--- src/rtl/reflet_exti_gen.sv ---
// External-interrupt controller: maps nb_src peripheral requests onto 4 CPU lines via a byte-wide register window.
// Define REFLET_EXTI_GEN_SYNC_EN to add a two-flop synchroniser on every source (asynchronous sources allowed).
module reflet_exti_gen #(
    parameter int unsigned                base_addr_size = 16,
    parameter logic [base_addr_size-1:0]  base_addr      = 16'hFF04,
    parameter int unsigned                nb_src         = 8
) (
    input  logic                      clk,
    input  logic                      reset,
    input  logic                      enable,
    input  logic [base_addr_size-1:0] addr,
    input  logic                      write_en,
    input  logic [7:0]                data_in,
    output logic [7:0]                data_out,
    output logic [3:0]                cpu_int,
    input  logic [nb_src-1:0]         src_int
);

    localparam int unsigned AW  = base_addr_size;
    localparam int unsigned AW1 = base_addr_size + 1;
    localparam int unsigned WIN = 4 + nb_src;

    logic [AW-1:0]           off;
    logic                    sel;
    logic                    wr;

    logic                    gen_q, gen_d;
    logic [nb_src-1:0]       en_q, en_d;
    logic [nb_src-1:0]       edge_q, edge_d;
    logic [nb_src-1:0][1:0]  line_q, line_d;
    logic [nb_src-1:0]       pend_q, pend_d;
    logic [nb_src-1:0]       p_q;
    logic [3:0]              cpu_int_q, cpu_int_d;

    logic [nb_src-1:0]       s;
    logic [nb_src-1:0]       set_c;
    logic [nb_src-1:0]       clr_c;
    logic [7:0]              top_c;
    logic [7:0]              rdata_c;

    // Window decode done one bit wider so base_addr + WIN cannot wrap.
    assign off = addr - base_addr;
    assign sel = enable
              && ({1'b0, addr} >= {1'b0, base_addr})
              && ({1'b0, addr} <  ({1'b0, base_addr} + AW1'(WIN)));
    assign wr  = sel && write_en;

`ifdef REFLET_EXTI_GEN_SYNC_EN
    logic [nb_src-1:0] meta_q;
    logic [nb_src-1:0] s_q;

    always_ff @(posedge clk or posedge reset) begin
        if (reset) begin
            meta_q <= '0;
            s_q    <= '0;
        end else begin
            meta_q <= src_int;
            s_q    <= meta_q;
        end
    end

    assign s = s_q;
`else
    assign s = src_int;
`endif

    // Pending set: rising edge of the sampled source, or the level itself.
    assign set_c = (s & ~p_q & edge_q) | (s & ~edge_q);

    always_comb begin
        gen_d  = gen_q;
        en_d   = en_q;
        edge_d = edge_q;
        line_d = line_q;
        clr_c  = '0;
        if (wr) begin
            if (off == AW'(0)) begin
                gen_d = data_in[0];
                if (data_in[1]) clr_c = '1;
            end
            if (off == AW'(3)) begin
                for (int unsigned i = 0; i < nb_src; i++) begin
                    if (32'(data_in) == i) clr_c[i] = 1'b1;
                end
            end
            for (int unsigned i = 0; i < nb_src; i++) begin
                if (off == AW'(4 + i)) begin
                    en_d[i]   = data_in[0];
                    line_d[i] = data_in[2:1];
                    edge_d[i] = data_in[3];
                    if (data_in[7]) clr_c[i] = 1'b1;
                end
            end
        end
        // A set arriving on the same edge as a clear wins.
        pend_d = set_c | (pend_q & ~clr_c);
    end

    always_comb begin
        cpu_int_d = '0;
        for (int unsigned k = 0; k < 4; k++) begin
            for (int unsigned i = 0; i < nb_src; i++) begin
                if (pend_q[i] && en_q[i] && (line_q[i] == 2'(k))) cpu_int_d[k] = 1'b1;
            end
        end
        if (!gen_q) cpu_int_d = '0;
    end

    // Lowest-numbered pending and enabled source, 8'hFF when none.
    always_comb begin
        top_c = 8'hFF;
        for (int i = int'(nb_src) - 1; i >= 0; i--) begin
            if (pend_q[i] && en_q[i]) top_c = 8'(i);
        end
    end

    always_comb begin
        rdata_c = '0;
        if (sel) begin
            if (off == AW'(0)) rdata_c = {7'b0, gen_q};
            if (off == AW'(1)) rdata_c = 8'(nb_src);
            if (off == AW'(2)) rdata_c = top_c;
            for (int unsigned i = 0; i < nb_src; i++) begin
                if (off == AW'(4 + i)) rdata_c = {pend_q[i], 3'b000, edge_q[i], line_q[i], en_q[i]};
            end
        end
    end

    assign data_out = rdata_c;
    assign cpu_int  = cpu_int_q;

    always_ff @(posedge clk or posedge reset) begin
        if (reset) begin
            gen_q     <= 1'b0;
            en_q      <= '0;
            edge_q    <= '0;
            line_q    <= '0;
            pend_q    <= '0;
            p_q       <= '0;
            cpu_int_q <= '0;
        end else begin
            gen_q     <= gen_d;
            en_q      <= en_d;
            edge_q    <= edge_d;
            line_q    <= line_d;
            pend_q    <= pend_d;
            p_q       <= s;
            cpu_int_q <= cpu_int_d;
        end
    end

endmodule
--- config.mk ---
export PLATFORM = ihp-sg13g2
export DESIGN_NAME = reflet_exti_gen
export DESIGN_NICKNAME = d
export VERILOG_FILES = /design/src/rtl/reflet_exti_gen.sv
export SDC_FILE = /design/constraint.sdc
export NUM_CORES = 1
export LEC_CHECK = 0
export BUFFER_PORTS_ARGS = -buffer_cell sg13g2_buf_2
export CORE_MARGIN = 30
export CORE_UTILIZATION = 30
export CTS_CLUSTER_DIAMETER = 40
export CTS_CLUSTER_SIZE = 4
export DETAILED_ROUTE_END_ITERATION = 8
export GPL_ROUTABILITY_DRIVEN = 0
export PLACE_DENSITY_LB_ADDON = 0.12
export SYNTH_ARGS = -nofsm -noshare
export SYNTH_HDL_FRONTEND = slang
export SYNTH_SLANG_ARGS = --single-unit
--- constraint.sdc ---
create_clock -name clk -period 2.49 [get_ports clk]
set_clock_uncertainty 0.2 [all_clocks]
set_input_delay 0.747 -clock clk [delete_from_list [all_inputs] [get_ports clk]]
set_output_delay 0.747 -clock clk [all_outputs]
set_load 0.02 [all_outputs]
# == After elaboration in Yosys (flattened, before gate mapping) ==
# Index checks and enable logic that the tools add are counted.
# totals
reg_bits,53
in_bits,36
out_inout_bits,12
word_cells,225
# classes
n_addsub,1
n_lt_le_gt_ge,2
eq_ne,42
n_mux,81
bitwise_logic,9
reduce_logical,62
# op_table
operator,n
$mux 8,23
$eq 16x3->1 const B,4
$eq 16x4->1 const B,4
$mux 1,57
$logic_and 1x1->1,43
$and 8x8->8,4
$eq 16x2->1 const B,2
$eq 2x2->1 const B,16
$eq 8x3->1 const B,4
$not 8->8,3
$reduce_and 2->1,9
$eq 16x1->1 const B,1
$eq 2x1->1 const B,8
$eq 8x2->1 const B,2
$ge 16x16->1 const B,1
$logic_not 16->1,1
$logic_not 2->1,8
$lt 16x16->1 const B,1
$or 8x8->8,2
$sub 16x16->16 const B,1
$eq 8x1->1 const B,1
$logic_not 8->1,1
$mux 4,1

# == Logic depth before layout (Yosys ltp) ==
# Gate-level depths: netlist (run 1).
# depth
word_depth,19
ltp_mapped,8
ltp_nobuf,6

# == Least setup slack after synthesis (run 1) ==
# Ideal clock, no wire load.
# synth_timing
path_kind,input -> output
start,input port addr[14]
end,output port data_out[7]
arrival_ns,2.049
required_time_ns,1.543
path_slack_ns,-0.506
cell_stages,6
path_buffers,0
path_cell_list,nand4_1 nor2_1 mux2_1 nand2_1 nor4_1 or2_1
# synth_between
elab_chain_cells,12
elab_cells_between_ends,24
cone_classes,add/sub (1); order compare (2); eq/ne (9); mux (10); reduce/logical (2)
# synth_lines
element,line,text
from (decl),11,"input logic [base_addr_size-1:0] addr,"
$sub 16x16->16,42,assign off = addr - base_addr;
$eq 16x2->1,122,if (off == AW'(2)) rdata_c = top_c;
$mux 8,122,
$mux 8 (8 in a row),124,"if (off == AW'(4 + i)) rdata_c = {pend_q[i], 3'b000, edge_q[i], line_q[i], en_q[i]};"
$mux 8 *,119,if (sel) begin
to (decl),14,"output logic [7:0] data_out,"
# Every way passes the cells marked *; elsewhere a longest branch is shown, timed or not.

# == Worst setup path after layout (run 1) ==
# layout_timing
start,input port addr[5]
end,output port data_out[4]
# Same word-level chain as after synthesis.

==> flow_summary.yaml, run 1 <==
hold_path:
  hold_class: "flop to flop"
  hold_depth: 2
timing:
  fin_ws_ps: -243
  setup_viol: 15
  drv_fanout: 0
  rsz0062_at_grt: "yes"
  worst_pin_slew_ps: 229
  max_freq_mhz: 366
  holdWs_ps: 134
  finalSetupTns_ps: -2480
  timing.slew.headroom: 0.909
  slew_viol_final: 0
  finalHoldViolCount: 0
  period_share: 1.10
  fin_crit_ps: 2730
floorplanning:
  tap_cells: 0
  rows: 36
  io_pins: 48
  coreArea_um2: 18700
  die_area_um2: 39100
  die_h_um: 198
  die_x_um: 198
  start_util: 0.305
synth:
  synth_cell_type_count: 31
  ys_warn_count: 1
  netlist_instances: 349
  seq_area_frac_synth: 0.456
  synth_area_per_cell_um2: 16.3
  synth_top_area_share: 0.456
  yosys_register_bits: 53
  synthesis.nets: 385
  synth_area_leaders: "dfrbpq_1, mux2_1, nand2_1"
  synth.largest_area_cell: "dfrbpq_1"
  syn_area_um2: 5700
worst_setup_path:
  path_buf_inv: 4
  critPathCaptureType: "output port"
  rr_worst_depth: 5
  critPathArrivalTime_ps: 1790
  worst_setup_path_start_kind: "input pin"
  cpPeakStageDelay_ps: 240
  r2r_setup_slack_ps: 1330
  path_delay_family: "simple AND/OR/NAND/NOR gates"
  required_ps: 1540
  slowest_stage: "or4_1"
  path_cells: "buf_16 > or4_1 > buf_1 > or4_1 > nor4_2 > buf_2 > buf_2"
  critPathKind: "input pin to output port"
  cp.depth: 7
  crit_fanout: 3
detailed_routing:
  vias: 3193
  ant_nets: 0
  wl_per_cell_um: 34.2
  drt-total-wl_um: 16600
  vias_per_cell: 6.58
  drc: 0
  drtIter0Drc: 269
  dr.pass1.iters: 4
clock_tree:
  insertion_delay_ps: 250
  h-tree-depth: 3
  clk_pin_slew_ps: 60
  clock-root-buffer: "buf_4"
  clk_path_buf_depth: 2
  cts.sinks: 53
  cts_tree: "done"
  cts_made_buffers: 9
layout:
  num_antenna_cells: 0
  drive_gt1_frac: 0.206
  area_delta_synth_final_pct: 24.9
  nFillCells: 1226
  fin_nets: 520
  final_common_cell: "buf_1"
  seqCellArea_um2: 2600
  multiInputGateArea_um2: 2960
  final_cell_mix: "buf_1, buf_2, dfrbpq_1"
grt:
  grt-ovfl-total: 0
  grt_start_max_net_pins: 9
  grt_pass1_vias: 3378
  grt_pass1_wl_um: 24600
  grt.total_usage: 0.0575
  grt_antenna_before_repair: 0
flow_run:
  max_cap_viol_count: 0
placement:
  port_buffers: 47
  hpwl_um: 13300
power_and_ir_drop:
  p_leak_nw: 753
  powerDensity_nw_per_um2: 222
  finalPower_w: 0.00158
  peakVddDrop_v: 0.00219
outcome:
  violations: "setup timing"
  outcome: "finished, violations left"
==> repair_timing <==
action                                 in CTS  in global routing
resized for setup                          12                  4
hold buffers                                0                  0
endpoints found under the hold margin       0                  0
pin swaps                                   4                  6
setup endpoints to repair                   8                 16
setup buffers                              13                  2
==> worst paths after layout <==
kind,to,startpoint
worst max-delay path,data_out[4],addr[5]
worst min-delay path,en_q[5],en_q[5]
worst max register to register,cpu_int[2],pend_q[0]
worst min register to register,en_q[5],en_q[5]
max in group asynchronous,line_q[1],reset
min in group asynchronous,p_q[3],reset
==> cells in the mapped netlist, drive strengths merged <==
cell / count
a21o: 3
a21oi: 9
a221oi: 5
a22oi: 18
and2: 9
and3: 1
and4: 2
buf: 13
dfrbpq: 53
inv: 16
mux2: 29
mux4: 5
nand2: 39
nand2b: 6
nand3: 28
nand3b: 3
nand4: 20
nor2: 25
nor2b: 6
nor3: 10
nor4: 6
o21ai: 31
or2: 7
or3: 2
or4: 3
==> cells by family (layout without fill, tap and decap cells) <==
logic type      after synthesis  after routing  share of synthesized area
flops                        53             53                      0.456
buf+inv                      29            165                     0.0338
simple gates                167            167                      0.267
compound gates               66             66                      0.117
mux                          34             34                      0.126
==> registers in the layout (all words and copies together), names as in the netlist <==
register / cells
en_q: 8
edge_q: 8
pend_q: 8
line_q: 16
p_q: 8
cpu_int: 4
gen_q: 1
==> worst register-to-register path, stage delays in order (launching register included) <==
cell and delay, ps:
dfrbpq_1 250, nand2_1 140, nor2_1 60, a221oi_1 170, nand4_1 150, and2_1 90
==> metal layers <==
layer | up-vias | global-route usage | routed length, um
Metal3 | 107 | 0.0953 | 7610
Metal5 | - | 0 | 0
Metal1 | 1595 | - | -
Metal4 | 0 | 0.00170 | 717
Metal2 | 1491 | 0.138 | 8240
==> area by class of cell <==
type / instances / share of cell area
clock buffers: 9 / 0.0184
clock inverters: 3 / 0.00230
inverters: 16 / 0.0125
multi-input cells: 267 / 0.416
flip-flops and latches: 53 / 0.365
repair buffers: 137 / 0.185
==> power by group <==
part | total [W] | internal, W | switching, W
logic | 0.000113 | 0.0000541 | 0.0000592
registers | 0.00113 | 0.00113 | 0.000000908
clock network | 0.000341 | 0.000137 | 0.000203
total | 0.00158 | 0.00132 | 0.000263
==> through the flow <==
stage / setup WS (ps) / cell area [um2] / instances / util
2_1_floorplan: -234 / 5740 / 349 / -
4_1_cts: -249 / 7060 / 483 / 0.378
3_5_place_dp: -284 / 6730 / 458 / 0.360
5_1_grt: -302 / 7110 / 485 / 0.381
6_report: -243 / 7110 / 485 / 0.381
3_3_place_gp: -270 / 6730 / 458 / 0.360
Power figures use the tool's default switching activity.
==> inputs of run 2 (changes only) <==
--- a/config.mk
+++ b/config.mk
@@ -5,12 +5,12 @@
 export SDC_FILE = /design/constraint.sdc
 export NUM_CORES = 1
 export LEC_CHECK = 0
-export BUFFER_PORTS_ARGS = -buffer_cell sg13g2_buf_2
 export CORE_MARGIN = 30
 export CORE_UTILIZATION = 30
 export CTS_CLUSTER_DIAMETER = 40
 export CTS_CLUSTER_SIZE = 4
 export DETAILED_ROUTE_END_ITERATION = 8
+export DONT_BUFFER_PORTS = 1
 export GPL_ROUTABILITY_DRIVEN = 0
 export PLACE_DENSITY_LB_ADDON = 0.12
 export SYNTH_ARGS = -nofsm -noshare
==> run 2 against run 1 <==
The run still ends with setup timing unresolved; combinational power down 50%; routed wire length down 2.8%; sequential share of layout area up 4.9 points; final area down 12%; utilization down 4.5 points; via count down 7.6%; register-to-register slack worse by 20 ps; critical path depth down 1; global-route usage down 0.13 points; maximum frequency up 2.5%; flip-flop and latch count unchanged; die area unchanged; critical endpoint is now data_out[5].
==> flow_summary.yaml, run 2 (synthesis gave the netlist of run 1 again) <==
layout:
  drive_gt1_frac: 0.109
  final_common_cell: "dfrbpq_1"
  area_delta_synth_final_pct: 10.2
  largest_register_ffs: 16
  num_antenna_cells: 0
  fin_nets: 440
  final_cell_mix: "dfrbpq_1, buf_1, nand2_1"
  regMostFlops: "line_q"
detailed_routing:
  vias_per_cell: 7.29
  drc: 0
  drt-total-wl_um: 16100
  vias: 2951
  wl_metal2_um: 7920
  dr_wl_metal4_um: 639
  wl_per_cell_um: 39.7
  dr.pass1.iters: 4
  ant_nets: 0
  wl_metal3_um: 7530
  top_layer_used: "Metal4"
  drtIter0Drc: 169
placement:
  port_buffers: 0
  dp_slack_ps: -191
  hpwl_um: 12900
clock_tree:
  insertion_delay_ps: 240
  cts_made_buffers: 9
  clk_pin_slew_ps: 50
  clk_path_buf_depth: 2
  clock-root-buffer: "buf_4"
  h-tree-depth: 3
  cts.sinks: 53
  cts_tree: "done"
power_and_ir_drop:
  powerDensity_nw_per_um2: 242
  peakVddDrop_v: 0.00168
  p_leak_nw: 794
grt:
  grt_pass1_wl_um: 23900
  grt_start_max_net_pins: 16
  grt.total_usage: 0.0562
  grt_pass1_vias: 3124
  grt_antenna_before_repair: 0
  grt-ovfl-total: 0
hold_path:
  hold_class: "flop to flop"
flow_run:
  max_cap_viol_count: 0
timing:
  holdWs_ps: 132
  setup_viol: 8
  drv_fanout: 0
  finalHoldViolCount: 0
  timing.slew.headroom: 0.899
  slew_viol_final: 0
  period_share: 1.07
  rsz0062_at_grt: "yes"
  worst_pin_slew_ps: 253
  max_freq_mhz: 375
  fin_crit_ps: 2670
  fin_ws_ps: -177
worst_setup_path:
  crit_end: "data_out[5]"
  critPathKind: "input pin to output port"
  critPathArrivalTime_ps: 1720
  startpoint: "addr[5]"
  slowest_stage: "or4_1"
  worstReg2RegEnd: "cpu_int[3]"
  cpPeakStageDelay_ps: 230
  r2r_setup_slack_ps: 1310
  worst_setup_path_start_kind: "input pin"
  rr_worst_depth: 6
  path_cells: "or4_1 > buf_2 > or4_1 > nor4_2 > buf_2 > buf_8"
  required_ps: 1540
  crit_fanout: 3
  reg2reg_from: "pend_q[2]"
  critPathCaptureType: "output port"
floorplanning:
  die_x_um: 198
  tap_cells: 0
  coreArea_um2: 18700
  die_h_um: 198
  io_pins: 48
  start_util: 0.305
  rows: 36
  die_area_um2: 39100
outcome:
  violations: "setup timing"
  outcome: "finished, violations left"
## run 2: how the worst min path moves through the flow
stage / from / to / cells past startpoint
after global placement: en_q[5] / en_q[5] / 2
after global routing: gen_q / cpu_int[1] / 1
after detailed placement: en_q[5] / en_q[5] / 2
final: en_q[5] / en_q[5] / 2
after CTS: en_q[5] / en_q[5] / 2
after floorplan: en_q[5] / en_q[5] / 2
## run 2: layout make-up
| class | instances | area [um2] |
|---|---|---|
| Fill cell | 1244 | 12400 |
| Multi-Input combinational cell | 267 | 2960 |
| Sequential cell | 53 | 2600 |
| Timing Repair Buffer | 57 | 481 |
| Clock buffer | 9 | 131 |
| Inverter | 16 | 87.1 |
| Clock inverter | 3 | 16.3 |
## run 2: critical path, delay by kind of cell
kind / cells / cell delay, ps
buf+inv: 3 / 320
simple gates: 3 / 650
## run 2: per-stage QoR
stage | total power [W] | area, um2 | instances | utilization | TNS (ps)
after floorplan | 0.00119 | 5740 | 349 | - | -875
after global placement | 0.00120 | 6080 | 392 | 0.326 | -1270
after detailed placement | 0.00120 | 6080 | 392 | 0.326 | -1310
after CTS | 0.00153 | 6270 | 405 | 0.336 | -1080
after global routing | 0.00157 | 6270 | 405 | 0.336 | -1780
final | 0.00152 | 6270 | 405 | 0.336 | -1080
## run 2: per-layer routing
layer	track usage	up-vias
Metal3	0.0935	93
Metal1	-	1444
Metal5	0	-
Metal4	0.00102	0
Metal2	0.135	1414
## run 2: repair_timing
item	CTS	global route
endpoints found under the hold margin	0	0
hold buffers	0	0
setup endpoints to repair	8	8
resized for setup	7	2
setup buffers	1	0
pin swaps	1	2
## run 2: where the power goes
part	total (W)	switching, W	internal, W
logic	0.0000564	0.0000310	0.0000253
registers	0.00113	0.000000975	0.00113
clock network	0.000333	0.000194	0.000137
total	0.00152	0.000226	0.00129
==> inputs of run 3 (changes only) <==
==> constraint.sdc (replaced) <==
create_clock -name clk -period 2.9 [get_ports clk]
set_clock_uncertainty 0.2 [all_clocks]
set_input_delay 0.87 -clock clk [delete_from_list [all_inputs] [get_ports clk]]
set_output_delay 0.87 -clock clk [all_outputs]
set_load 0.02 [all_outputs]
==> run 3 against run 2 <==
The run still ends with setup timing unresolved; final cell count shrank 3.2%; global-route usage shrank 0.25 points; final area shrank 1.4%; sequential share of layout area grew 0.58 points; non-clock buffer count shrank 13; worst setup slack gained 170 ps; combinational power shrank 20%; critical path depth is the same; critical path type unchanged; highest routed layer unchanged.
==> flow_summary.yaml, run 3 (synthesis gave the netlist of run 1 again) <==
power_and_ir_drop:
  internal-power_w: 0.00111
  peakVddDrop_v: 0.00126
  finalPower_w: 0.00130
  pwr-share-seq: 0.746
  clockPowerShare: 0.219
  power_frac_comb: 0.035
  swShare: 0.148
  p_leak_nw: 802
  p_switching_w: 0.000192
  powerDensity_nw_per_um2: 210
timing:
  rsz0062_at_grt: "yes"
  fin_crit_ps: 2910
  drv_fanout: 0
  timing.slew.headroom: 0.875
  setup_viol: 4
  period_share: 1.00
  fin_ws_ps: -8.37
  finalHoldViolCount: 0
  holdWs_ps: 125
  max_freq_mhz: 344
  worst_pin_slew_ps: 314
  slew_viol_final: 0
placement:
  hpwl_um: 12400
  port_buffers: 0
grt:
  grt-ovfl-total: 0
  grt_antenna_before_repair: 0
  grt_pass1_vias: 3026
  grt_pass1_wl_um: 23100
  grt.total_usage: 0.0537
  grt_start_max_net_pins: 16
detailed_routing:
  wl_per_cell_um: 39.7
  drtIter0Drc: 174
  drc: 0
  ant_nets: 0
  drt-total-wl_um: 15500
  vias: 2913
  dr.pass1.iters: 4
  vias_per_cell: 7.43
floorplanning:
  die_x_um: 198
  die_area_um2: 39100
  die_h_um: 198
  coreArea_um2: 18700
  rows: 36
  start_util: 0.305
  tap_cells: 0
  io_pins: 48
layout:
  fin_nets: 427
  largest_register_ffs: 16
  num_antenna_cells: 0
  area_delta_synth_final_pct: 8.63
  drive_gt1_frac: 0.0918
  regMostFlops: "line_q"
  final_common_cell: "dfrbpq_1"
  final_cell_mix: "dfrbpq_1, nand2_1, o21ai_1, buf_1"
worst_setup_path:
  path_buf_inv: 3
  worst_setup_path_start_kind: "input pin"
  critPathArrivalTime_ps: 1840
  r2r_setup_slack_ps: 1700
  critPathMostFrequentCell: "or4_1"
  slowest_stage: "or4_1"
  path_delay_family: "simple AND/OR/NAND/NOR gates"
  rr_worst_depth: 5
  crit_fanout: 3
  required_ps: 1830
  reg2reg_from: "pend_q[1]"
  critPathKind: "input pin to output port"
  cpPeakStageDelay_ps: 260
  critPathCaptureType: "output port"
  path_cells: "or4_1 > buf_1 > or4_1 > nor4_2 > buf_2 > buf_8"
  worstReg2RegEnd: "cpu_int[0]"
clock_tree:
  clk_pin_slew_ps: 50
  insertion_delay_ps: 240
  cts_made_buffers: 9
  cts.sinks: 53
  holdBufCountCts: 0
  clk_path_buf_depth: 2
  clock-root-buffer: "buf_4"
  cts_tree: "done"
  h-tree-depth: 3
outcome:
  outcome: "finished, violations left"
  violations: "setup timing"
hold_path:
  hp-start: "en_q[5]"
  worstHoldEndpoint: "en_q[5]"
  hold_depth: 2
  hold_class: "flop to flop"
flow_run:
  max_cap_viol_count: 0
## run 3: power groups by stage
stage / sequential, W / combinational, W / clock, W
global placement: 0.000984 / 0.0000443 / 0
global route: 0.000968 / 0.0000492 / 0.000321
detailed placement: 0.000984 / 0.0000443 / 0
finish: 0.000969 / 0.0000450 / 0.000285
floorplan: 0.000984 / 0.0000374 / 0
CTS: 0.000969 / 0.0000447 / 0.000293
## run 3: timing repair
item                                    4_1_cts  5_1_grt
resized for setup                             1       12
endpoints found under the setup margin        5        8
pin swaps                                     1        7
setup buffers                                 1        3
## run 3: worst register-to-register path: cells and delay by family, from the launching register on
family	cells	stage delay, ps
DFF	1	270
AOI/OAI and AO/OA	2	140
and+or+nand+nor	3	460
## run 3: how the worst max path moves through the flow
stage / startpoint / endpoint / slack (ps) / cells after the start
after floorplan: addr[9] / data_out[7] / -70 / 6
after CTS: addr[5] / data_out[2] / -8 / 8
after global placement: addr[5] / data_out[0] / -30 / 6
after detailed placement: addr[5] / data_out[0] / -40 / 6
after global routing: addr[5] / data_out[4] / -50 / 6
final: addr[5] / data_out[5] / -8 / 6
## run 3: area by class of cell
class / instances / area [um2]
clock buffers: 9 / 131
clock inverters: 3 / 16.3
fillers: 1241 / 12500
inverters: 16 / 87.1
multi-input cells: 267 / 2950
flip-flops and latches: 53 / 2600
repair buffers: 44 / 406
## run 3: layer usage
| metal | global-route usage | wire length (um) | vias up |
|---|---|---|---|
| Metal1 | - | - | 1413 |
| Metal2 | 0.125 | 7470 | 1440 |
| Metal3 | 0.0926 | 7550 | 60 |
| Metal4 | 0 | 531 | 0 |
| Metal5 | 0 | 0 | - |
## run 3: per-stage QoR
step	util	setup TNS [ps]	setup WS [ps]	area [um2]	cells
2_1_floorplan	-	-200	-70.1	5720	349
3_3_place_gp	0.317	-113	-32.3	5930	376
3_5_place_dp	0.317	-88.2	-39.3	5930	376
4_1_cts	0.326	-13.6	-8.04	6090	389
5_1_grt	0.331	-304	-53.8	6190	392
6_report	0.331	-27.0	-8.37	6190	392
